--- config.mk ---
export PLATFORM = asap7
export DESIGN_NAME = uart_rx_framer
export DESIGN_NICKNAME = d
export VERILOG_FILES = /design/src/rtl/uart_rx_framer.sv
export SDC_FILE = /design/constraint.sdc
export NUM_CORES = 1
export LEC_CHECK = 0
export ABC_AREA = 1
export BUFFER_PORTS_ARGS = -buffer_cell BUFx4_ASAP7_75t_R
export CELL_PAD_IN_SITES_DETAIL_PLACEMENT = 1
export CELL_PAD_IN_SITES_GLOBAL_PLACEMENT = 1
export CORE_ASPECT_RATIO = 1.25
export CORE_MARGIN = 2
export CORE_UTILIZATION = 49
export CORNER = BC
export CTS_CLUSTER_DIAMETER = 8
export CTS_CLUSTER_SIZE = 25
export DETAILED_ROUTE_END_ITERATION = 16
export GPL_TIMING_DRIVEN = 0
export PLACE_DENSITY_LB_ADDON = 0.05
export SLEW_MARGIN = 40
export SYNTH_ARGS = -nofsm -noshare
export SYNTH_HDL_FRONTEND = slang
export SYNTH_SLANG_ARGS = --single-unit
--- constraint.sdc ---
# times in ps, capacitances in fF
create_clock -name sysclk -period 254 [get_ports sysclk]
set_clock_uncertainty 10 [all_clocks]
set_input_delay 50.8 -clock sysclk [delete_from_list [all_inputs] [get_ports sysclk]]
set_output_delay 50.8 -clock sysclk [all_outputs]
set_load 0.5 [all_outputs]
--- src/rtl/uart_rx_framer.sv ---
// UART receive framer: synchronises the serial line, validates start/stop bits and emits
// single-cycle data-ready, framing-error and overrun pulses for the echo FIFO write port.
module uart_rx_framer #(
    parameter int CLOCK_FREQUENCY = 100_000_000,
    parameter int BAUD_RATE       = 115_200,
    parameter int DATA_BITS       = 8
) (
    input  logic                 sysclk,
    input  logic                 nrst_in,
    input  logic                 rx_serial_in,
    input  logic                 full_in,
    output logic [DATA_BITS-1:0] rx_data_out,
    output logic                 data_rdy_out,
    output logic                 frame_err_out,
    output logic                 overrun_out,
    output logic                 busy_out
);

    localparam int CLKS_PER_BIT = CLOCK_FREQUENCY / BAUD_RATE;
    localparam int HALF_BIT     = CLKS_PER_BIT / 2;
    localparam int CW           = $clog2(CLKS_PER_BIT);
    localparam int BW           = $clog2(DATA_BITS) + 1;

    localparam logic [CW-1:0] HALF_LAST = CW'(HALF_BIT - 1);
    localparam logic [CW-1:0] BIT_LAST  = CW'(CLKS_PER_BIT - 1);
    localparam logic [BW-1:0] IDX_LAST  = BW'(DATA_BITS - 1);

    generate
        if (CLKS_PER_BIT < 4) begin : g_bad_baud
            $error("uart_rx_framer: CLKS_PER_BIT must be at least 4");
        end
    endgenerate

    typedef enum logic [2:0] {
        IDLE  = 3'd0,
        START = 3'd1,
        DATA  = 3'd2,
        STOP  = 3'd3,
        BRK   = 3'd4
    } state_t;

    state_t                state_q, state_d;
    logic [CW-1:0]         cnt_q, cnt_d;
    logic [BW-1:0]         bit_idx_q, bit_idx_d;
    logic [DATA_BITS-1:0]  shreg_q, shreg_d;
    logic [DATA_BITS-1:0]  rx_data_q, rx_data_d;
    logic                  rdy_q, rdy_d;
    logic                  ferr_q, ferr_d;
    logic                  ovr_q, ovr_d;
    logic [1:0]            sync_q;
    logic                  rx_s;

    assign rx_s = sync_q[1];

    always_ff @(posedge sysclk or negedge nrst_in) begin
        if (!nrst_in) begin
            sync_q    <= 2'b11;
            state_q   <= IDLE;
            cnt_q     <= '0;
            bit_idx_q <= '0;
            shreg_q   <= '0;
            rx_data_q <= '0;
            rdy_q     <= 1'b0;
            ferr_q    <= 1'b0;
            ovr_q     <= 1'b0;
        end else begin
            sync_q    <= {sync_q[0], rx_serial_in};
            state_q   <= state_d;
            cnt_q     <= cnt_d;
            bit_idx_q <= bit_idx_d;
            shreg_q   <= shreg_d;
            rx_data_q <= rx_data_d;
            rdy_q     <= rdy_d;
            ferr_q    <= ferr_d;
            ovr_q     <= ovr_d;
        end
    end

    always_comb begin
        state_d   = state_q;
        cnt_d     = cnt_q + CW'(1);
        bit_idx_d = bit_idx_q;
        shreg_d   = shreg_q;
        rx_data_d = rx_data_q;
        rdy_d     = 1'b0;
        ferr_d    = 1'b0;
        ovr_d     = 1'b0;

        case (state_q)
            IDLE: begin
                cnt_d = '0;
                if (!rx_s) begin
                    state_d = START;
                end
            end
            START: begin
                // Re-check the line at mid start bit; a short low pulse is just noise.
                if (cnt_q == HALF_LAST) begin
                    cnt_d     = '0;
                    bit_idx_d = '0;
                    state_d   = rx_s ? IDLE : DATA;
                end
            end
            DATA: begin
                if (cnt_q == BIT_LAST) begin
                    cnt_d     = '0;
                    shreg_d   = {rx_s, shreg_q[DATA_BITS-1:1]};
                    bit_idx_d = bit_idx_q + BW'(1);
                    if (bit_idx_q == IDX_LAST) begin
                        state_d = STOP;
                    end
                end
            end
            STOP: begin
                // Leaving at mid stop bit leaves half a bit to catch an immediate next start.
                if (cnt_q == BIT_LAST) begin
                    cnt_d = '0;
                    if (rx_s) begin
                        state_d = IDLE;
                        if (full_in) begin
                            ovr_d = 1'b1;
                        end else begin
                            rx_data_d = shreg_q;
                            rdy_d     = 1'b1;
                        end
                    end else begin
                        ferr_d  = 1'b1;
                        state_d = BRK;
                    end
                end
            end
            BRK: begin
                cnt_d = '0;
                if (rx_s) begin
                    state_d = IDLE;
                end
            end
            default: begin
                cnt_d   = '0;
                state_d = IDLE;
            end
        endcase
    end

    assign rx_data_out   = rx_data_q;
    assign data_rdy_out  = rdy_q;
    assign frame_err_out = ferr_q;
    assign overrun_out   = ovr_q;
    assign busy_out      = (state_q != IDLE);

endmodule

==> results of run 1 <==
[final timing paths]
kind | endpoint | slack (ps) | from | cells after the start
max reg2reg | rx_data_out[5] | 27 | cnt_q[4] | 8
min | cnt_q[1] | 10 | nrst_in | 1
min reg2reg | sync_q[1] | 24 | sync_q[0] | 1
min in group sysclk | sync_q[0] | 14 | rx_serial_in | 2
max in group asynchronous | sync_q[1] | 189 | nrst_in | 1
max | rx_data_out[5] | 27 | cnt_q[4] | 8
[through the flow]
stage | instances | setup slack, ps
2_1_floorplan | 256 | 47.49
3_3_place_gp | 335 | 34.22
3_5_place_dp | 335 | 32.95
4_1_cts | 342 | 28.90
5_1_grt | 343 | 19.86
6_report | 343 | 27.47
[metal layers]
| metal | track usage | up-vias |
|---|---|---|
| M1 | - | 761 |
| M2 | 0.09104 | 1081 |
| M3 | 0.1092 | 43 |
| M4 | 0.01307 | 15 |
| M5 | 0.01612 | 0 |
| M6 | 0 | 0 |
| M7 | 0 | - |
[critical path, cell delays in order (launching register included)]
cell         delay (ps)
DFFASRHQNx1          65
NAND2x2              20
NOR2x2               15
INVx4                11
NOR2x2               20
NAND2x2              30
BUFx12f              22
NAND2x2               7
OAI21x1               6
[sequential cells by signal, indices dropped and copies added (netlist names)]
| register | cells |
|---|---|
| rx_data_out | 8 |
| frame_err_out | 1 |
| overrun_out | 1 |
| sync_q | 2 |
| cnt_q | 10 |
| bit_idx_q | 4 |
| state_q | 3 |
| shreg_q | 8 |
| data_rdy_out | 1 |
[final cells by class]
type                            instances  area (um2)  area share
Tap cell                               64       1.866     0.04927
Inverter                               37       1.779     0.04696
Timing Repair Buffer                   16       1.604     0.04234
Tie cell                               38       1.662     0.04388
Multi-Input combinational cell        141       15.40      0.4065
Buffer                                  2      0.3353    0.008853
Sequential cell                        38       14.41      0.3803
Clock buffer                            7      0.8311     0.02194
[cells in the final DEF (no fill, tap or decap), drive strengths merged]
master,synthesis,final
OR4,1,1
NAND2,40,40
AND2,7,7
TIEHI,1,38
AND3,14,14
OA21,4,4
INV,37,37
OAI21,20,20
AO21,3,3
BUF,2,25
AOI21,11,11
NAND3,7,7
XNOR2,1,1
NOR2,28,28
XOR2,1,1
DFFASRHQN,38,38
NOR3,4,4
[kinds of logic (layout without fill, tap and decap cells)]
family | count (synthesis) | in the layout | share of synthesized area
buffers and inverters | 39 | 62 | 0.06615
xor gates and xnor gates | 2 | 2 | 0.01004
DFF | 38 | 38 | 0.4507
and+or+nand+nor | 101 | 101 | 0.3376
AOI/OAI and AO/OA | 38 | 38 | 0.1341
other | 1 | 38 | 0.001369
[power breakdown]
| group | switching, mW | internal, mW | total, mW |
|---|---|---|---|
| logic | 0.0105 | 0.00213 | 0.0126 |
| registers | 0.000887 | 0.130 | 0.131 |
| clock network | 0.0737 | 0.0797 | 0.153 |
[timing repair]
item                                    in CTS  in global routing
endpoints found under the setup margin       0                  0
endpoints found under the hold margin        0                  1
hold buffers                                 0                  1
==> results.toml, run 1 <==
[run_status]
status = "finished, final reports clean"

[power_and_ir_drop]
p_total_mw = 0.2966
p_leak_nw = 19.22
power-per-cell-area_mw_per_mm2 = 7831
vdd_ir_drop_max_v = 0.002108

[layout]
post_route_cells_drive_above_1_share = 0.2222
antenna_cells = 0
finalInstanceArea_um2 = 37.88
n_fill_cell = 466
area.growth.synth_to_final_pct = 18.52
nets = 283
final_util = 0.6151

[timing]
layout_min_cycle_time_ps = 226.5
rsz0062_at_grt = "false"
finalMaxSlewViolations = 0
fmax_mhz = 4414
finalCritPeriodShare = 0.8918
worst_pin_slew_ps = 70.59
finalHoldViolations = 0
relSlewSlack = 0.7794
setup_viol = 0
whs_ps = 9.731
finalSetupTns_ps = 0

[detailed_routing]
dr.pass1.iters = 3
post_drt_wl_per_cell_um = 1.499
drt-total-wl_um = 514
m2_length_um = 188
dr_wl_m3_um = 290
drc = 0
route.vias.total = 1900
drt-initial-drc-count = 43
ant_nets = 0
via_per_inst = 5.539
top_layer = "M5"
wl_m4_um = 18

[cts]
tritoncts = "built"
cts_buffer_depth = 2
cts_resized = 0
htreeDepth = 2
clk_latency_ps = 39
cts.clk_slew.worst_paths_ps = 27
cts_root_buffer = "BUFx2"
cts_made_buffers = 5
cts_setup_buffers = 0
cts.sinks = 38

[global_route]
grt_pass1_vias = 1953
gr-total-overflow = 0
grt_max_degree = 39
grt_pass1_wl_um = 894
grtUsageTotal = 0.04772

[placed_design]
post_dp_cell_area_um2 = 36.97
gp_congestion = 0.5412
dpl.hpwl_um = 397.4
port_buffers = 15

[logic_synthesis]
synth_top_cell_area_share = 0.4507
synth_seq_cells = 38
synth_warnings = 1
ys.flop_type = "DFFASRHQNx1"
synthArstFlopShare = 1.000
syn_avg_cell_area_um2 = 0.1459
synth.most_common_cell = "DFFASRHQNx1"
synth_seq_area_share = 0.4507
syn_area_um2 = 31.96
synthDistinctLibCells = 26
synthTopCellsByArea = "DFFASRHQNx1, NAND2x1, OAI21x1, NOR2x1, INVx1"
synth_common_cells = "DFFASRHQNx1, NAND2x1, INVx1"
yosysTopAreaCell = "DFFASRHQNx1"
syn_inst = 219

[worst_hold_path]
hold_class = "primary input to asynchronous set/reset pin"

[die]
core_area_um2 = 61.59
row_count = 32
dieHeight_um = 13.03
pin_count = 16
dieArea_um2 = 146.2
die_w_um = 11.22
initial_core_util = 0.5189

[critical_path]
criticalPathCategory = "flip-flop to flip-flop"
cp-end-kind = "flip-flop"
crit_path_max_fanout = 10
crit_arrival_ps = 243
worstSetupStartpointType = "flip-flop"
cp.required_ps = 270

[job]
maxCapViolations = 0
(Power assumes the default switching activity.)
==> inputs of run 2 (changes only) <==
--- a/config.mk
+++ b/config.mk
@@ -17,7 +17,7 @@
 export CTS_CLUSTER_SIZE = 25
 export DETAILED_ROUTE_END_ITERATION = 16
 export GPL_TIMING_DRIVEN = 0
-export PLACE_DENSITY_LB_ADDON = 0.05
+export PLACE_DENSITY = 0.8
 export SLEW_MARGIN = 40
 export SYNTH_ARGS = -nofsm -noshare
 export SYNTH_HDL_FRONTEND = slang
==> run 2 against run 1 <==
Non-clock buffer count is the same. Core utilization about the same. Hold slack worse by 0.069 ps. Largest power group unchanged.
==> results.toml, run 2 (synthesis gave the netlist of run 1 again) <==
[critical_path]
reg2reg_from = "state_q[2]"
slowest_delay_ps = 67
cp_slowest_cell = "DFFASRHQNx1"
regToRegSetupSlack_ps = 29
crit_arrival_ps = 240
worst_r2r_path_depth = 9
r2r_end = "rx_data_out[5]"
critPathTopFamily = "simple AND/OR/NAND/NOR gates"
cpMostUsedCell = "NAND2x2"
cp.required_ps = 269
cp-end-kind = "flip-flop"
path_cells = "INVx4 -> NOR2x2 -> NAND2x2 -> NOR2x1 -> AND2x2 -> NAND2x2 -> BUFx12f -> NAND2x2 -> OAI21x1"
criticalPathCategory = "flip-flop to flip-flop"
critPathBufInv = 2
worstSetupStartpointType = "flip-flop"
crit_path_max_fanout = 10

[layout]
final_cell_mix = "DFFASRHQNx1, TIEHIx1, NAND2x1, INVx1, NOR2x1"
nets = 283
largest_register_ffs = 10
antenna_cells = 0
regMostFlops = "cnt_q"
final_util = 0.6155
post_route_cells_drive_above_1_share = 0.2250
area.growth.synth_to_final_pct = 18.61

[job]
maxCapViolations = 0

[power_and_ir_drop]
vdd_ir_drop_max_v = 0.001947
power-per-cell-area_mw_per_mm2 = 7760
p_leak_nw = 19.21

[timing]
finalMaxSlewViolations = 0
fmax_mhz = 4454
relSlewSlack = 0.7745
worst_pin_slew_ps = 72.16
rsz0062_at_grt = "false"
finalSetupTns_ps = 0
setup_viol = 0
finalHoldViolations = 0
finalCritPeriodShare = 0.8840
layout_min_cycle_time_ps = 224.5

[placed_design]
gp_congestion = 0.5334
port_buffers = 15
dpl.hpwl_um = 403

[die]
dieArea_um2 = 146.2
dieHeight_um = 13.03
core_area_um2 = 61.59
die_w_um = 11.22
pin_count = 16
row_count = 32
initial_core_util = 0.5189

[detailed_routing]
dr.pass1.iters = 4
post_drt_wl_per_cell_um = 1.480
ant_nets = 0
drt-initial-drc-count = 54
via_per_inst = 5.520
drc = 0
route.vias.total = 1899
drt-total-wl_um = 509

[cts]
cts_setup_buffers = 0
cts.sinks = 38
cts_made_buffers = 5
tritoncts = "built"
clk_latency_ps = 39
cts_buffer_depth = 2
htreeDepth = 2
cts_root_buffer = "BUFx2"
cts.clk_slew.worst_paths_ps = 27

[global_route]
grt_pass1_vias = 1932
grt_pass1_wl_um = 892
gr-total-overflow = 0
grt_max_degree = 39
grtUsageTotal = 0.04669

[run_status]
status = "finished, final reports clean"

[worst_hold_path]
hold_class = "primary input to asynchronous set/reset pin"
run 2: how the worst max path moves through the flow:
stage,from,end,depth (start not counted)
5_1_grt,state_q[2],rx_data_out[5],9
2_1_floorplan,state_q[2],rx_data_out[5],9
3_5_place_dp,state_q[2],rx_data_out[5],9
4_1_cts,state_q[2],rx_data_out[5],9
6_report,state_q[2],rx_data_out[5],9
3_3_place_gp,state_q[2],rx_data_out[5],9
run 2: metal layers:
layer,vias to the layer above,share of wire,GRT usage,wire [um]
M4,20,0.045,0.01529,23
M1,762,-,-,-
M7,-,0,0,0
M3,43,0.54,0.1029,276
M6,0,0,0,0
M2,1074,0.38,0.09426,195
M5,0,0.026,0.01273,13
run 2: stage by stage:
stage	cells	hold WS, ps	setup slack [ps]	area, um2	power [mW]
after CTS	343	1.574	29.35	37.84	0.2958
final	344	9.662	29.46	37.91	0.2942
after floorplan	256	15.01	47.49	33.58	0.1407
after global placement	335	21.23	35.22	36.97	0.1471
after global routing	344	8.042	21.04	37.91	0.3033
after detailed placement	335	21.80	34.56	36.97	0.1471
run 2: cell type report:
cell class                 count  area, um2
tie                           38      1.662
tap                           64      1.866
timing repair buffer          16      1.604
fill                         477      23.68
buffer                         2     0.3353
multi-input combinational    141      15.40
inverter                      37      1.779
sequential                    38      14.41
clock buffer                   7     0.7727
clock inverter                 1    0.08748
run 2: where the power goes:
group | total (mW) | leakage [nW] | switching [mW] | internal (mW)
registers | 0.130 | 3.91 | 0.000810 | 0.130
logic | 0.0126 | 14.6 | 0.0105 | 0.00213
clock network | 0.151 | 0.663 | 0.0776 | 0.0735
run 2: repair_timing:
item	CTS	global route
hold buffers	0	1
hold endpoints to repair	0	1
gates resized for setup	0	0
==> inputs of run 3 (changes only) <==
--- a/config.mk
+++ b/config.mk
@@ -5,7 +5,7 @@
 export SDC_FILE = /design/constraint.sdc
 export NUM_CORES = 1
 export LEC_CHECK = 0
-export ABC_AREA = 1
+export ABC_AREA = 0
 export BUFFER_PORTS_ARGS = -buffer_cell BUFx4_ASAP7_75t_R
 export CELL_PAD_IN_SITES_DETAIL_PLACEMENT = 1
 export CELL_PAD_IN_SITES_GLOBAL_PLACEMENT = 1
==> run 3 against run 2 <==
Combinational power is 7% higher. Register-to-register slack worse by 6 ps. Global-route usage is 0.38 points higher. Clock power is 27% lower. Synthesized cell count is 18% lower. Sequential power is 12% higher. Fmax is 2.6% lower. Wire length is 3.7% lower. Area after synthesis is 13% lower. Core utilization is 0.18 points higher.
==> results.toml, run 3 <==
[run_status]
status = "finished, final reports clean"

[detailed_routing]
drt-total-wl_um = 490
route.vias.total = 1738
ant_nets = 0
via_per_inst = 5.793
dr_wl_m3_um = 278
drt-initial-drc-count = 29
dr.pass1.iters = 2
post_drt_wl_per_cell_um = 1.633
drc = 0
m2_length_um = 174
wl_m4_um = 27

[layout]
fin_cells = 300
post_route_cells_drive_above_1_share = 0.2875
final_cell_mix = "DFFASRHQNx1, TIEHIx1, INVx1, AND2x2"
regMostFlops = "cnt_q"
area.growth.synth_to_final_pct = 19.77
largest_register_ffs = 10
nets = 243
final_util = 0.6173
antenna_cells = 0

[timing]
setup_viol = 0
finalWorstSetupSlack_ps = 23.39
relSlewSlack = 0.7613
fmax_mhz = 4336
rsz0062_at_grt = "false"
finalHoldViolations = 0
finalCritPeriodShare = 0.9079
finalMaxSlewViolations = 0
finalSetupTns_ps = 0
layout_min_cycle_time_ps = 230.6
worst_pin_slew_ps = 76.37
whs_ps = 4.144

[logic_synthesis]
synthDistinctLibCells = 30
synth_top_cell_area_share = 0.5195
synth_comb_area_leader = "simple AND/OR/NAND/NOR gates"
yosysTopAreaCell = "DFFASRHQNx1"
syn_avg_cell_area_um2 = 0.1541
synthSimpleGateAreaFrac = 0.2513
synth_seq_area_share = 0.5195
synth_fa_ha_area_frac = 0
synth.most_common_cell = "DFFASRHQNx1"
synth_seq_cells = 38
synthArstFlopShare = 1.000
synth_warnings = 1
syn_inst = 180
synth_common_cells = "DFFASRHQNx1, INVx1, AND2x2"
synth-xor-area-share = 0.02892
syn_area_um2 = 27.73
ys.flop_type = "DFFASRHQNx1"
synthTopCellsByArea = "DFFASRHQNx1, AND2x2, AOI21x1, AND3x1, INVx1"
synth-compound-area-share = 0.1356

[power_and_ir_drop]
p_leak_nw = 18.67
vdd_ir_drop_max_v = 0.002322
power-per-cell-area_mw_per_mm2 = 8105

[critical_path]
slowest_delay_ps = 61
reg2reg_from = "cnt_q[1]"
cp_slowest_cell = "DFFASRHQNx1"
r2r_end = "cnt_q[9]"
cpMostUsedCell = "OR3x1"
regToRegSetupSlack_ps = 23
path_cells = "OR5x1 -> OR3x1 -> OR3x1 -> XOR2x2 -> AND2x4"
worstSetupStartpointType = "flip-flop"
crit_arrival_ps = 247
cp-end-kind = "flip-flop"
worst_r2r_path_depth = 5
cp.required_ps = 270
criticalPathCategory = "flip-flop to flip-flop"
cp-endpoint = "cnt_q[9]"
crit_path_max_fanout = 6
startpoint = "cnt_q[1]"

[die]
row_count = 30
dieHeight_um = 12.41
initial_core_util = 0.5154
die_w_um = 10.73
dieArea_um2 = 133.1
pin_count = 16
core_area_um2 = 53.80

[worst_hold_path]
hold_class = "primary input to flip-flop"

[cts]
hold_buffers = 0
cts_resized = 0
cts_root_buffer = "BUFx2"
cts_setup_buffers = 0
cts_made_buffers = 5
cts.sinks = 38
cts.clk_slew.worst_paths_ps = 25
cts_buffer_depth = 2
htreeDepth = 2
tritoncts = "built"
clk_latency_ps = 38

[job]
maxCapViolations = 0

[placed_design]
port_buffers = 15
dpl.hpwl_um = 391.3
gp_congestion = 0.5290
place_worst_setup_slack_ps = 29.32
dpl.cell_count = 292

[global_route]
grt_max_degree = 39
grt_pass1_vias = 1778
grtUsageTotal = 0.05047
grt_pass1_wl_um = 868
gr-total-overflow = 0
## run 3: cell count changes in the layout (fill, tap and decap cells not counted), moves of 6 or more
cell / delta
NAND2x2: -8
INVx1: -8
OR3x1: +6
NAND3x1: -6
NAND2x1: -21
AND2x2: +15
OAI21x1: -15
NOR2x2: -7
NOR2x1: -20
## run 3: cell type report
cell class	instances	area, um2
clock buffers	7	0.5103
flip-flops and latches	38	14.41
plain buffers	5	0.5832
well taps	60	1.750
clock inverters	1	0.07290
tie cells	38	1.662
fillers	400	20.59
repair buffers	15	1.531
multi-input cells	111	11.53
inverters	25	1.166
## run 3: worst max-delay path, delay by kind of cell, from the launching register on
family | cells | cell delay [ps]
simple gates | 4 | 119
flops | 1 | 61
xor+xnor | 1 | 27
## run 3: worst min-delay path by stage
stage	startpoint	end	slack [ps]	cells after the start
floorplan	nrst_in	sync_q[0]	15	0
global placement	sync_q[0]	sync_q[1]	21	1
detailed placement	sync_q[0]	sync_q[1]	22	1
CTS	rx_serial_in	sync_q[0]	3	1
global route	rx_serial_in	sync_q[0]	1	1
finish	rx_serial_in	sync_q[0]	4	1
## run 3: layer usage
metal  up-vias  part of all wire  track usage
M7           -                 0            0
M2         984              0.36      0.09886
M3          63              0.57       0.1139
M6           0                 0            0
M1         677                 -            -
M5           0             0.022      0.01620
M4          14             0.055      0.01449
## run 3: power breakdown
part           internal, mW  total, mW  switching, mW
clock network        0.0387      0.110         0.0717
registers             0.145      0.145       0.000645
logic               0.00244     0.0135         0.0110
## run 3: cell families (layout without fill, tap and decap cells)
kind of cell    count (synthesis)  after routing
flops                          38             38
simple gates                   73             73
compound gates                 33             33
other cells                     1             38
buf+inv                        30             53
xor+xnor                        5              5
## run 3: stage by stage
| step | power [mW] | area (um2) |
|---|---|---|
| finish | 0.2692 | 33.21 |
| global placement | 0.1632 | 32.63 |
| detailed placement | 0.1634 | 32.63 |
| global route | 0.2787 | 33.21 |
| floorplan | 0.1570 | 29.35 |
| CTS | 0.2709 | 33.21 |
